## config.mk

```make
export PLATFORM = ihp-sg13g2
export DESIGN_NAME = term_write_ctrl_flat
export DESIGN_NICKNAME = d
export VERILOG_FILES = /design/src/rtl/term_pkg.sv /design/src/rtl/term_write_ctrl_if.sv /design/src/rtl/term_write_ctrl_vram_fill.sv /design/src/rtl/term_write_ctrl.sv /design/src/flat_wrapper.sv
export SDC_FILE = /design/constraint.sdc
export NUM_CORES = 1
export LEC_CHECK = 0
export BUFFER_PORTS_ARGS = -buffer_cell sg13g2_buf_2
export CORE_MARGIN = 20
export CORE_UTILIZATION = 63
export DETAILED_ROUTE_END_ITERATION = 7
export PLACE_DENSITY_LB_ADDON = 0.3
export SKIP_LAST_GASP = 1
export SLEW_MARGIN = 20
export SYNTH_ARGS = -nofsm -noshare
export SYNTH_HDL_FRONTEND = slang
export SYNTH_SLANG_ARGS = --single-unit
```

## constraint.sdc

```tcl
create_clock -name clk -period 3.2 [get_ports clk]
set_input_delay 0.32 -clock clk [delete_from_list [all_inputs] [get_ports clk]]
set_output_delay 0.32 -clock clk [all_outputs]
set_load 0.02 [all_outputs]
```

## src/rtl/term_pkg.sv

```systemverilog
// Shared constants and state type for the terminal write controller.
// Backspace handling is enabled by defining TERM_BACKSPACE_EN.
package term_pkg;

  localparam int COLS_DEF = 40;
  localparam int ROWS_DEF = 24;

  localparam logic [5:0]  SPACE_CODE = 6'd32;
  localparam logic [11:0] CLR_WORDS  = 12'd2048;

  localparam logic [7:0] CH_NUL   = 8'h00;
  localparam logic [7:0] CH_BS    = 8'h08;
  localparam logic [7:0] CH_LF    = 8'h0A;
  localparam logic [7:0] CH_CR    = 8'h0D;
  localparam logic [7:0] CH_DEL   = 8'h7F;
  localparam logic [7:0] CH_BS_HI = 8'h88;
  localparam logic [7:0] CH_CR_HI = 8'h8D;
  localparam logic [7:0] CH_CSI   = 8'h9B;

  typedef enum logic [2:0] {
    S_IDLE,
    S_PUT,
    S_NEWLINE,
    S_SCROLL,
    S_CLEAR
  } state_t;

  function automatic logic [4:0] row_dist(
    input logic [4:0] r,
    input logic [4:0] s
  );
    return r - s;
  endfunction

endpackage

```

## src/rtl/term_write_ctrl_if.sv

```systemverilog
// Character handshake and VRAM write bus of the terminal controller.
// Build option TERM_BACKSPACE_EN is handled in the controller.
interface term_write_ctrl_if;

  logic        chr_valid;
  logic [7:0]  chr_data;
  logic        chr_ready;
  logic        vram_w_en;
  logic [10:0] vram_w_addr;
  logic [5:0]  vram_din;

  modport slave (
    input  chr_valid,
    input  chr_data,
    output chr_ready,
    output vram_w_en,
    output vram_w_addr,
    output vram_din
  );

  modport master (
    output chr_valid,
    output chr_data,
    input  chr_ready,
    input  vram_w_en,
    input  vram_w_addr,
    input  vram_din
  );

endinterface

```

## src/rtl/term_write_ctrl_vram_fill.sv

```systemverilog
// Sequential VRAM sweep: one write per cycle from base for count words.
// Used for row scroll and full-screen clear (TERM_BACKSPACE_EN unused here).
module vram_fill (
  input  logic        clk,
  input  logic        rst_n,
  input  logic        start,
  input  logic [10:0] base,
  input  logic [11:0] count,
  output logic        busy,
  output logic        done,
  output logic [10:0] addr
);

  logic [11:0] rem_q;

  always_ff @(posedge clk) begin
    if (!rst_n) begin
      busy  <= 1'b0;
      addr  <= '0;
      rem_q <= '0;
    end else if (start) begin
      busy  <= 1'b1;
      addr  <= base;
      rem_q <= count - 12'd1;
    end else if (busy) begin
      if (rem_q == '0) begin
        busy <= 1'b0;
      end else begin
        addr  <= addr + 11'd1;
        rem_q <= rem_q - 12'd1;
      end
    end
  end

  assign done = busy && (rem_q == '0);

endmodule

```

## src/rtl/term_write_ctrl.sv

```systemverilog
// Terminal write controller: CPU characters to glyph writes in ring VRAM.
// Define TERM_BACKSPACE_EN to make 0x08/0x88 erase the previous cell.
module term_write_ctrl
  import term_pkg::*;
#(
  parameter int COLS = COLS_DEF,
  parameter int ROWS = ROWS_DEF
) (
  input  logic                clk,
  input  logic                rst_n,
  input  logic                clr_req,
  term_write_ctrl_if.slave    bus,
  output logic [4:0]          cursor_row,
  output logic [5:0]          cursor_col,
  output logic [4:0]          start_row,
  output logic                busy
);

  localparam logic [5:0]  COL_MAX = 6'(COLS - 1);
  localparam logic [4:0]  ROWS5   = 5'(ROWS);
  localparam logic [11:0] COLS12  = 12'(COLS);

  state_t      state_q, state_n;
  logic [4:0]  row_q, row_n, start_q, start_n;
  logic [5:0]  col_q, col_n;
  logic        pend_q, pend_n;
  logic        bs_q, bs_n;
  logic        busy_q;
  logic        pw_q, pw_n;
  logic [10:0] pa_q, pa_n;
  logic [5:0]  pd_q, pd_n;

  logic        fill_start;
  logic [10:0] fill_base;
  logic [11:0] fill_cnt;
  logic        fill_busy, fill_done;
  logic [10:0] fill_addr;

  logic        take, is_cr, is_drop, is_bs;
  logic [4:0]  nrow;

  assign bus.chr_ready = rst_n & (state_q == S_IDLE)
                       & ~clr_req & ~pend_q;
  assign take = bus.chr_valid & bus.chr_ready;

  assign is_cr   = (bus.chr_data == CH_CR)
                 | (bus.chr_data == CH_CR_HI);
  assign is_drop = (bus.chr_data == CH_NUL)
                 | (bus.chr_data == CH_LF)
                 | (bus.chr_data == CH_DEL)
                 | (bus.chr_data == CH_CSI);
`ifdef TERM_BACKSPACE_EN
  assign is_bs   = (bus.chr_data == CH_BS)
                 | (bus.chr_data == CH_BS_HI);
`else
  assign is_bs   = 1'b0;
`endif

  assign nrow = row_q + 5'd1;

  always_comb begin
    state_n    = state_q;
    row_n      = row_q;
    col_n      = col_q;
    start_n    = start_q;
    pend_n     = pend_q;
    bs_n       = bs_q;
    pw_n       = 1'b0;
    pa_n       = pa_q;
    pd_n       = pd_q;
    fill_start = 1'b0;
    fill_base  = '0;
    fill_cnt   = '0;

    // a clear arriving mid-operation waits for the next IDLE
    if (clr_req && (state_q == S_PUT || state_q == S_NEWLINE
                    || state_q == S_SCROLL))
      pend_n = 1'b1;

    unique case (state_q)
      S_IDLE: begin
        if (clr_req || pend_q) begin
          state_n    = S_CLEAR;
          row_n      = '0;
          col_n      = '0;
          start_n    = '0;
          pend_n     = 1'b0;
          fill_start = 1'b1;
          fill_cnt   = CLR_WORDS;
        end else if (take) begin
          unique case (1'b1)
            is_cr: begin
              col_n   = '0;
              state_n = S_NEWLINE;
            end
            is_drop: ;
            is_bs: begin
              if (col_q != '0) begin
                col_n   = col_q - 6'd1;
                pw_n    = 1'b1;
                pa_n    = {row_q, col_q - 6'd1};
                pd_n    = SPACE_CODE;
                bs_n    = 1'b1;
                state_n = S_PUT;
              end
            end
            default: begin
              pw_n    = 1'b1;
              pa_n    = {row_q, col_q};
              pd_n    = {~bus.chr_data[6], bus.chr_data[4:0]};
              bs_n    = 1'b0;
              state_n = S_PUT;
            end
          endcase
        end
      end
      S_PUT: begin
        if (bs_q) begin
          state_n = S_IDLE;
        end else if (col_q == COL_MAX) begin
          col_n   = '0;
          state_n = S_NEWLINE;
        end else begin
          col_n   = col_q + 6'd1;
          state_n = S_IDLE;
        end
      end
      S_NEWLINE: begin
        row_n = nrow;
        if (row_dist(nrow, start_q) == ROWS5) begin
          start_n    = start_q + 5'd1;
          fill_start = 1'b1;
          fill_base  = {nrow, 6'd0};
          fill_cnt   = COLS12;
          state_n    = S_SCROLL;
        end else begin
          state_n = S_IDLE;
        end
      end
      S_SCROLL: if (fill_done) state_n = S_IDLE;
      S_CLEAR:  if (fill_done) state_n = S_IDLE;
      default:  state_n = S_IDLE;
    endcase
  end

  always_ff @(posedge clk) begin
    if (!rst_n) begin
      state_q <= S_IDLE;
      row_q   <= '0;
      col_q   <= '0;
      start_q <= '0;
      pend_q  <= 1'b0;
      bs_q    <= 1'b0;
      busy_q  <= 1'b0;
      pw_q    <= 1'b0;
      pa_q    <= '0;
      pd_q    <= '0;
    end else begin
      state_q <= state_n;
      row_q   <= row_n;
      col_q   <= col_n;
      start_q <= start_n;
      pend_q  <= pend_n;
      bs_q    <= bs_n;
      busy_q  <= (state_n != S_IDLE);
      pw_q    <= pw_n;
      pa_q    <= pa_n;
      pd_q    <= pd_n;
    end
  end

  vram_fill u_fill (
    .clk   (clk),
    .rst_n (rst_n),
    .start (fill_start),
    .base  (fill_base),
    .count (fill_cnt),
    .busy  (fill_busy),
    .done  (fill_done),
    .addr  (fill_addr)
  );

  assign bus.vram_w_en   = pw_q | fill_busy;
  assign bus.vram_w_addr = fill_busy ? fill_addr : pa_q;
  assign bus.vram_din    = fill_busy ? SPACE_CODE : pd_q;

  assign cursor_row = row_q;
  assign cursor_col = col_q;
  assign start_row  = start_q;
  assign busy       = busy_q;

endmodule

```

## src/flat_wrapper.sv

```systemverilog
// flat-port wrapper written by rule: the top's interface ports become plain ports
module term_write_ctrl_flat import term_pkg::*;
#(
  parameter int COLS = COLS_DEF,
  parameter int ROWS = ROWS_DEF
)
  (clk, rst_n, clr_req, cursor_row, cursor_col, start_row, busy, bus_chr_valid, bus_chr_data, bus_chr_ready, bus_vram_w_en, bus_vram_w_addr, bus_vram_din);
  term_write_ctrl_if bus_i ();
  input  logic clk;
  input  logic rst_n;
  input  logic clr_req;
  output logic [4:0] cursor_row;
  output logic [5:0] cursor_col;
  output logic [4:0] start_row;
  output logic busy;
  input wire logic [$bits(bus_i.chr_valid)-1:0] bus_chr_valid;
  input wire logic [$bits(bus_i.chr_data)-1:0] bus_chr_data;
  output wire logic [$bits(bus_i.chr_ready)-1:0] bus_chr_ready;
  output wire logic [$bits(bus_i.vram_w_en)-1:0] bus_vram_w_en;
  output wire logic [$bits(bus_i.vram_w_addr)-1:0] bus_vram_w_addr;
  output wire logic [$bits(bus_i.vram_din)-1:0] bus_vram_din;
  assign bus_i.chr_valid = bus_chr_valid;
  assign bus_i.chr_data = bus_chr_data;
  assign bus_chr_ready = bus_i.chr_ready;
  assign bus_vram_w_en = bus_i.vram_w_en;
  assign bus_vram_w_addr = bus_i.vram_w_addr;
  assign bus_vram_din = bus_i.vram_din;
  term_write_ctrl #(.COLS(COLS), .ROWS(ROWS)) u_core (.clk(clk), .rst_n(rst_n), .clr_req(clr_req), .bus(bus_i), .cursor_row(cursor_row), .cursor_col(cursor_col), .start_row(start_row), .busy(busy));
endmodule
```

==> flow_summary_export.csv, run 1 <==
group,metric,value,unit
floorplan,boundaryPins,48,
detailed_routing,drtAntennaViolNets,0,
detailed_routing,wire_per_inst,23.2,µm
synth,syn_area,6460,µm²
grt,antenna_found_initial,0,
power_and_ir_drop,comb_power_share,7.8,%
grt,overflow,0,
sta,drv_fanout,1,
finish,area_growth,18.6,%
setup_path,cp.depth,8,
detailed_routing,drc,0,
power_and_ir_drop,pwr-share-seq,60.3,%
job,cap_violations,0,
power_and_ir_drop,peakVddDrop,1920,µV
setup_path,worst_ep_required_time,3.40,ns
setup_path,startpoint_type,"flip-flop",
floorplan,core_area,9910,µm²
finish,layout-drive-gt1-share,13.9,%
setup_path,cp_slowest_cell,"o21ai_1",
sta,rsz0062_at_grt,"false",
setup_path,worstPathArrival,2.06,ns
floorplan,row_count,26,
sta,tightest_slew,0.367,ns
finish,antennaDiodeCount,0,
floorplan,die_y,141,µm
clock_tree,insertion_delay,0.33,ns
clock_tree,htree_levels,4,
placement,hpwl,9040,µm
sta,max_freq,538,MHz
placement,io_buffers,47,
detailed_routing,vias_per_cell,5.86,
synth,ys_seq_area_share,47.7,%
detailed_routing,drt_iter0_drc,188,
clock_tree,cts_buffers,17,
setup_path,cp-end-kind,"flip-flop",
sta,min_period,1.86,ns
grt,grt_pass1_vias,2999,
sta,slew_headroom,85.4,%
floorplan,die-area,20000,µm²
hold_path,hold_depth,3,
clock_tree,cts_tree,"done",
detailed_routing,vias,2994,
synth,synth_area_per_cell,16.7,µm²
placement,gp_congestion,0.497,
sta,fin_crit_sh,58.0,%
clock_tree,clk_pin_slew,0.03,ns
finish,n_fill_cell,424,
detailed_routing,routed_wl,11800,µm
sta,fin_skew,0.00507,ns
grt,grt_busiest_layer,"Metal2",
floorplan,start_util,65.3,%
grt,grt.metal2_usage,23.4,%
setup_path,crit_fanout,8,
clock_tree,cts_resized,0,
power_and_ir_drop,internal-power,1.53,mW
setup_path,max_stage_delay,0.30,ns
setup_path,path_cells,"buf_1 > nand3_1 > mux2_1 > mux2_2 > o21ai_1 > buf_1 > nand3_1 > a21oi_1",
clock_tree,clkSinkCount,63,
clock_tree,post-cts-setup-buffer-count,0,
hold_path,hold_class,"input pin to flip-flop",
status,outcome,"finished, violations left",
clock_tree,postCtsHoldBufs,0,
synth,synthCells,386,
detailed_routing,drtPass1Iterations,4,
synth,ys_seq_elements,63,
sta,hold_viol_final,0,
power_and_ir_drop,p_leak,183,nW
grt,track_usage,8.49,%
grt,grt_use_metal4,0.0712,%
synth,yosysUniqueCellTypes,35,
placement,dpl.cell_count,493,
floorplan,nWellTaps,0,
finish,nets,524,
setup_path,critPathKind,"flip-flop to flip-flop",
setup_path,r2r_cells,8,
status,violations,"max-fanout violations",
power_and_ir_drop,pwr-share-clk,31.8,%
power_and_ir_drop,sw_frac_of_total,17.3,%
setup_path,path_delay_family,"buffers and inverters",
setup_path,path_buf_inv,2,
sta,setup_viol,0,
floorplan,die_w,141,µm
grt,grt.metal3_usage,12.0,%
clock_tree,cts-root-buf,"buf_4",
synth,yosys_warnings,1,
grt,grt_max_degree,17,
clock_tree,clk_path_buf_depth,2,
sta,timing.final.max_slew_violations,0,
sta,finalSetupTns,0,ns
power_and_ir_drop,pwr_density_cell,242,nW/µm²
grt,grt_first_pass_wirelength,19100,µm
finish,final_cells,511,
power_and_ir_drop,p_switching,321,µW
## stage by stage
| stage | setup slack (ns) | instance area, µm² | total power, mW | utilization [%] | hold WS [ns] |
|---|---|---|---|---|---|
| after floorplan | 1.76 | 6910 | 1.23 | - | 0.261 |
| after global placement | 1.36 | 7270 | 1.26 | 73.4 | 0.273 |
| after detailed placement | 1.22 | 7270 | 1.27 | 73.4 | 0.273 |
| after CTS | 1.35 | 7660 | 1.86 | 77.4 | 0.174 |
| after global routing | 1.19 | 7660 | 1.91 | 77.4 | 0.176 |
| final | 1.34 | 7660 | 1.85 | 77.4 | 0.191 |
## metal layers
metal | share of wire [%] | routed length (µm)
Metal4 | 3.3 | 392
Metal2 | 57 | 6730
Metal5 | 0.14 | 17
Metal3 | 40 | 4700
## cell usage after synthesis, drive strengths merged
cell,n,area (µm²)
dfrbpq,63,3090
nor2,33,243
a21oi,31,281
mux2,30,548
and2,22,200
xnor2,22,319
buf,19,198
inv,18,98.0
nand2,17,123
nor3,17,161
nand3,16,145
o21ai,16,145
nor2b,14,131
or2,14,131
nor4,12,131
xor2,7,102
a21o,6,76.2
a22oi,5,54.2
nand3b,4,50.8
nand4,4,43.5
and3,3,38.1
nand2b,3,27.2
or3,3,38.1
or4,3,43.5
and4,2,29.0
a221oi,1,14.5
tiehi,1,7.26
## logic make-up (layout without fill, tap and decap cells)
family,count (synthesis),in the layout,share of synthesized area (%)
AO/OA/AOI/OAI,59,59,8.84
XOR/XNOR,29,29,6.51
buffers and inverters,37,100,4.57
flip-flops,63,63,47.7
multiplexers,30,30,8.48
other,1,63,0.112
AND/OR/NAND/NOR,167,167,23.7
## path summary, 6_finish.rpt
check / endpoint / from / slack [ns]
min reg2reg: u_core.u_fill.rem_q[11]$_SDFFE_PN0P_ / u_core.u_fill.rem_q[11]$_SDFFE_PN0P_ / 0.29
max reg2reg: u_core.start_row[2]$_SDFFE_PN0P_ / u_core.cursor_row[1]$_SDFFE_PN0P_ / 1.34
max: u_core.start_row[2]$_SDFFE_PN0P_ / u_core.cursor_row[1]$_SDFFE_PN0P_ / 1.34
min: u_core.pend_q$_SDFF_PN0_ / clr_req / 0.19
## tightest hold or removal path, stage by stage
cell and delay [ns]:
buf_2 0.07, a21oi_1 0.07, nor3_1 0.03
## state kept, by name (all words and copies together) (netlist names)
signal               cells
u_core.u_fill.rem_q     12
u_core.pa_q             11
u_core.u_fill.addr      11
u_core.cursor_col        6
u_core.pd_q              6
u_core.cursor_row        5
u_core.start_row         5
u_core.state_q           3
u_core.busy              1
u_core.pend_q            1
u_core.pw_q              1
u_core.u_fill.busy       1
## layout make-up
type | count | area, µm² | share of cell area (%)
clock buffers | 17 | 392 | 5.11
clock inverters | 1 | 5.44 | 0.0710
inverters | 18 | 98.0 | 1.28
multi-input cells | 285 | 3080 | 40.1
flip-flops and latches | 63 | 3090 | 40.3
tie cells | 63 | 457 | 5.97
repair buffers | 64 | 550 | 7.17
## power groups by stage
stage	Combinational [mW]	Sequential, mW	Clock, mW
final	0.145	1.12	0.590
after global routing	0.161	1.12	0.630
after CTS	0.144	1.12	0.600
after detailed placement	0.142	1.13	0
after global placement	0.137	1.13	0
after floorplan	0.108	1.12	0
## placed cells by master (no fill, tap or decap), types with 17 or more instances in the layout
master    instances
mux2_1           28
a21oi_1          31
nor2_1           32
dfrbpq_1         63
xnor2_1          22
and2_1           22
tiehi            63
nand2_1          17
buf_2            47
buf_1            17
inv_1            19
(Power assumes the default switching activity.)
==> run 2: changes to the inputs <==
CORE_UTILIZATION = 58   (was 63)
clock period = 1.9 ns   (was 3.2 ns; I/O delays follow)
==> flow_summary_export.csv, run 2 (synthesis results as in run 1) <==
group,metric,value,unit
status,outcome,"finished, violations left",
status,violations,"max-fanout violations",
sta,drv_fanout,1,
detailed_routing,drtPass1Iterations,4,
sta,fin_skew,0.00390,ns
power_and_ir_drop,p_leak,229,nW
sta,tightest_slew,0.450,ns
setup_path,r2r_cells,7,
floorplan,nWellTaps,0,
detailed_routing,vias_per_cell,5.72,
hold_path,hold_class,"input pin to flip-flop",
job,cap_violations,0,
finish,area_growth,19.6,%
sta,setup_viol,0,
grt,grt_max_degree,17,
floorplan,start_util,60.3,%
clock_tree,post-cts-setup-buffer-count,0,
detailed_routing,vias,2949,
setup_path,worstSetupStartpoint,"u_core.cursor_row[2]$_SDFFE_PN0P_",
clock_tree,clkSinkCount,63,
hold_path,hold_depth,2,
clock_tree,clk_pin_slew,0.03,ns
clock_tree,clk_path_buf_depth,2,
grt,grt_pass1_vias,2974,
detailed_routing,drtAntennaViolNets,0,
finish,largestRegisters,"u_core.u_fill.rem_q x12, u_core.pa_q x11, u_core.u_fill.addr x11",
setup_path,cp-end-kind,"flip-flop",
floorplan,die_w,146,µm
placement,place_ws,0.271,ns
sta,timing.final.max_slew_violations,0,
placement,io_buffers,47,
finish,layout_common_cells,"63 x dfrbpq_1, 63 x tiehi, 47 x buf_2, 32 x nor2_1, 31 x a21oi_1",
clock_tree,postCtsHoldBufs,0,
sta,min_period,1.67,ns
detailed_routing,wire_per_inst,22.4,µm
power_and_ir_drop,internal-power,2.59,mW
setup_path,startpoint_type,"flip-flop",
sta,rsz0062_at_grt,"false",
power_and_ir_drop,pwr-share-seq,60.3,%
power_and_ir_drop,sw_frac_of_total,16.9,%
finish,layout-drive-gt1-share,14.1,%
setup_path,reg2reg_to,"u_core.start_row[4]$_SDFFE_PN0P_",
placement,place_area,7340,µm²
setup_path,r2r-start,"u_core.cursor_row[2]$_SDFFE_PN0P_",
sta,finalSetupTns,0,ns
placement,dpl.cell_count,498,
sta,worst_slack,0.231,ns
grt,antenna_found_initial,0,
floorplan,die-area,21200,µm²
detailed_routing,drt_iter0_drc,248,
power_and_ir_drop,p_switching,529,µW
clock_tree,htree_levels,4,
finish,regMostFlops,"u_core.u_fill.rem_q",
clock_tree,cts_tree,"done",
finish,final_cells,516,
clock_tree,cts_buffers,17,
clock_tree,cts-root-buf,"buf_4",
setup_path,rrSetupSlack,0.23,ns
finish,nets,529,
detailed_routing,drc,0,
clock_tree,insertion_delay,0.33,ns
sta,whs,0.0617,ns
sta,max_freq,599,MHz
floorplan,core_area,10700,µm²
placement,gp_congestion,0.497,
hold_path,holdPathEnd,"u_core.pd_q[1]$_SDFFE_PN0P_",
placement,hpwl,8980,µm
clock_tree,cts_resized,0,
grt,grt_first_pass_wirelength,18400,µm
finish,antennaDiodeCount,0,
setup_path,critPathKind,"flip-flop to flip-flop",
sta,slew_headroom,82.0,%
power_and_ir_drop,pwr_density_cell,404,nW/µm²
detailed_routing,routed_wl,11600,µm
finish,largest_reg_flops,12,
power_and_ir_drop,peakVddDrop,2500,µV
sta,fin_crit_sh,87.9,%
power_and_ir_drop,power,3.12,mW
setup_path,worst_ep_required_time,2.10,ns
floorplan,boundaryPins,48,
floorplan,row_count,27,
sta,hold_viol_final,0,
power_and_ir_drop,comb_power_share,8.2,%
grt,overflow,0,
grt,track_usage,7.64,%
power_and_ir_drop,pwr-share-clk,31.5,%
finish,post-route-cell-area,7730,µm²
setup_path,crit_fanout,8,
floorplan,die_y,146,µm
setup_path,worstPathArrival,1.87,ns
finish,post-route-util,72.1,%
hold_path,hold_path_startpoint,"rst_n",
==> run 2: power groups by stage <==
stage	registers, mW	clock network [mW]	logic, mW
floorplan	1.89	0	0.183
global placement	1.90	0	0.246
detailed placement	1.90	0	0.251
CTS	1.88	1.00	0.254
global route	1.89	1.07	0.284
finish	1.88	0.982	0.257
==> run 2: area by class of cell <==
type | count | area, µm²
timing repair buffer | 69 | 619
fill | 499 | 3000
clock buffer | 17 | 392
clock inverter | 1 | 5.44
multi-input combinational | 285 | 3080
sequential | 63 | 3090
inverter | 18 | 98.0
tie | 63 | 457
==> run 2: layer usage <==
metal	wire length [µm]	up-vias	global-route usage [%]
Metal1	-	1581	-
Metal2	6550	1294	20.6
Metal3	4690	74	11.2
Metal4	323	0	0
Metal5	0	-	0
==> run 2: how the worst max path moves through the flow <==
stage                                        to  slack, ns  cells past startpoint
3_3_place_gp   u_core.start_row[2]$_SDFFE_PN0P_       0.29                      7
6_report       u_core.start_row[4]$_SDFFE_PN0P_       0.23                      7
4_1_cts        u_core.start_row[4]$_SDFFE_PN0P_       0.26                      7
2_1_floorplan  u_core.start_row[1]$_SDFFE_PN0P_       0.46                      8
5_1_grt        u_core.start_row[4]$_SDFFE_PN0P_       0.12                      7
3_5_place_dp   u_core.start_row[4]$_SDFFE_PN0P_       0.27                      7
==> run 2: critical path, stage by stage, from the launching register on <==
cell,delay (ns)
dfrbpq_1,0.26
xor2_1,0.14
nor4_1,0.15
a22oi_1,0.19
o21ai_1,0.36
buf_1,0.24
nand3_1,0.11
a21oi_1,0.09
==> run 3: changes to the inputs <==
ABC_AREA = 1   (was not set)
==> flow_summary_export.csv, run 3 <==
group,metric,value,unit
floorplan,start_util,60.2,%
finish,largest_reg_flops,12,
floorplan,nWellTaps,0,
grt,antenna_found_initial,0,
synth,synthCells,471,
setup_path,startpoint_type,"flip-flop",
clock_tree,cts_tree,"done",
finish,nets,645,
synth,yosysUniqueCellTypes,27,
finish,area_growth,26.4,%
status,outcome,"finished, violations left",
detailed_routing,wl_metal2,6960,µm
synth,synthTopCellsByCount,"82 x nand2_1, 63 x dfrbpq_1, 60 x inv_1, 54 x a21oi_1, 52 x o21ai_1",
sta,worst_slack,-0.00177,ns
placement,place_area,7450,µm²
clock_tree,htree_levels,4,
detailed_routing,vias,3513,
detailed_routing,drtPass1Iterations,4,
finish,post-route-cell-area,8200,µm²
placement,dpl.cell_count,593,
synth,synth_area_per_cell,13.8,µm²
finish,register_area,3090,µm²
finish,post-route-util,76.1,%
sta,whs,0.0792,ns
sta,fin_skew,0.00393,ns
finish,largestRegisters,"u_core.u_fill.rem_q x12, u_core.pa_q x11, u_core.u_fill.addr x11",
setup_path,cp-end-kind,"flip-flop",
setup_path,max_stage_delay,0.23,ns
clock_tree,cts-root-buf,"buf_4",
sta,tightest_slew,0.345,ns
floorplan,boundaryPins,48,
detailed_routing,drt_iter0_drc,207,
synth,yosysMostFrequentCell,"nand2_1",
grt,grt_max_degree,17,
detailed_routing,drtAntennaViolNets,0,
synth,synth_area_leaders,"dfrbpq_1 48%, nand2_1 9.2%, a21oi_1 7.5%",
sta,min_period,1.90,ns
synth,synth.largest_area_cell,"dfrbpq_1",
finish,layout-drive-gt1-share,20.4,%
floorplan,core_area,10800,µm²
detailed_routing,drc,0,
placement,gp_congestion,0.519,
setup_path,worst_ep_required_time,2.11,ns
sta,hold_viol_final,0,
synth,syn_area,6490,µm²
clock_tree,clk_path_buf_depth,2,
clock_tree,insertion_delay,0.33,ns
synth,netlist.area_leader.share,47.5,%
sta,drv_fanout,1,
grt,grt_first_pass_wirelength,20500,µm
setup_path,critPathKind,"flip-flop to flip-flop",
synth,yosys_warnings,1,
setup_path,worstPathArrival,2.11,ns
floorplan,die-area,21300,µm²
finish,final_cells,632,
floorplan,row_count,27,
sta,setup_viol,1,
grt,grt_pass1_vias,3374,
finish,n_fill_cell,459,
setup_path,path_delay_family,"simple AND/OR/NAND/NOR gates",
detailed_routing,routed_wl,13000,µm
finish,layout_commonest_cell,"nand2_1",
placement,hpwl,9850,µm
setup_path,cpMostUsedCell,"nand2_2",
power_and_ir_drop,p_leak,214,nW
synth,ys_seq_area_share,47.5,%
grt,overflow,0,
setup_path,cp_slowest_cell,"dfrbpq_2",
floorplan,die_w,146,µm
setup_path,path_buf_inv,4,
detailed_routing,vias_per_cell,5.56,
sta,max_freq,526,MHz
detailed_routing,wire_per_inst,20.5,µm
setup_path,crit_fanout,8,
finish,multi_input_area,3050,µm²
detailed_routing,wl_metal3,5320,µm
finish,layout_common_cells,"68 x nand2_1, 63 x tiehi, 61 x inv_1, 60 x dfrbpq_1",
synth,synth_flop_cell,"dfrbpq_1",
power_and_ir_drop,peakVddDrop,6220,µV
placement,io_buffers,47,
sta,finalSetupTns,-0.00177,ns
status,violations,"max-fanout violations, negative setup slack",
floorplan,die_y,146,µm
synth,ys_seq_elements,63,
sta,timing.final.max_slew_violations,0,
hold_path,hold_class,"input pin to flip-flop",
clock_tree,cts_buffers,17,
sta,rsz0062_at_grt,"true",
grt,track_usage,8.35,%
job,cap_violations,0,
finish,regMostFlops,"u_core.u_fill.rem_q",
power_and_ir_drop,pwr_density_cell,467,nW/µm²
detailed_routing,dr_wl_metal4,609,µm
finish,antennaDiodeCount,0,
detailed_routing,topRoutingLayerUsed,"Metal5",
setup_path,path_cells,"buf_8 > inv_1 > nand2_2 > nand2_2 > nand2_2 > a21oi_2 > nand3_1 > inv_1 > nand2_2 > nand2_2 > nor2_2 > o21ai_1 > nand3_1 > nand2_2 > nand2_2 > buf_8 > nand2_2 > xnor2_1 > nor2_1",
clock_tree,clkSinkCount,63,
sta,slew_headroom,86.2,%
clock_tree,clk_pin_slew,0.03,ns
sta,fin_crit_sh,100,%
-- run 3: area by class of cell --
type | instances | area share, %
Tie cell | 63 | 5.57
Timing Repair Buffer | 98 | 10.8
Multi-Input combinational cell | 330 | 37.2
Inverter | 60 | 3.98
Sequential cell | 63 | 37.7
Clock buffer | 17 | 4.78
Clock inverter | 1 | 0.0663
-- run 3: timing repair --
action | CTS | global route
gates cloned | 0 | 0
setup buffers | 4 | 17
gates resized for setup | 2 | 44
endpoints found under the setup margin | 18 | 27
pin swaps | 1 | 20
hold buffers | 0 | 0
-- run 3: per-layer routing --
metal	vias to the layer above	track usage, %
Metal5	-	0
Metal4	5	0.0216
Metal3	116	12.6
Metal2	1557	22.0
Metal1	1835	-
-- run 3: power breakdown --
part | internal [mW] | switching, mW | total, mW
registers | 1.98 | 0.0679 | 2.05
clock network | 0.634 | 0.365 | 1.00
logic | 0.324 | 0.463 | 0.787
total | 2.94 | 0.896 | 3.84
-- run 3: per-stage QoR --
step | total power, mW | worst slack (ns)
6_report | 3.84 | -0.00177
5_1_grt | 4.00 | -0.143
4_1_cts | 3.71 | -0.0307
3_3_place_gp | 2.67 | 0.137
3_5_place_dp | 2.70 | -0.0950
2_1_floorplan | 2.52 | 0.103
-- run 3: final timing paths --
path	from	endpoint	slack, ns	depth (start not counted)
setup / recovery	u_core.cursor_row[0]$_SDFFE_PN0P_	u_core.u_fill.rem_q[7]$_SDFFE_PN0P_	-0.002	19
hold / removal	clr_req	u_core.pend_q$_SDFF_PN0_	0.08	3
setup reg to reg	u_core.cursor_row[0]$_SDFFE_PN0P_	u_core.u_fill.rem_q[7]$_SDFFE_PN0P_	-0.002	19
hold reg to reg	u_core.pd_q[3]$_SDFFE_PN0P_	u_core.pd_q[3]$_SDFFE_PN0P_	0.29	2
-- run 3: cells by family (layout without fill, tap and decap cells) --
group	Yosys count	in the layout	synth area share, %
AO/OA/AOI/OAI	109	109	15.3
XOR/XNOR	11	11	2.46
buffers and inverters	77	176	7.46
flip-flops	63	63	47.5
other	1	63	0.112
AND/OR/NAND/NOR	210	210	27.1
-- run 3: tightest hold or removal path, delay by kind of cell --
family | cells | cell delay [ns]
AND/OR/NAND/NOR | 1 | 0.04
AO/OA/AOI/OAI | 1 | 0.08
buffers and inverters | 1 | 0.07
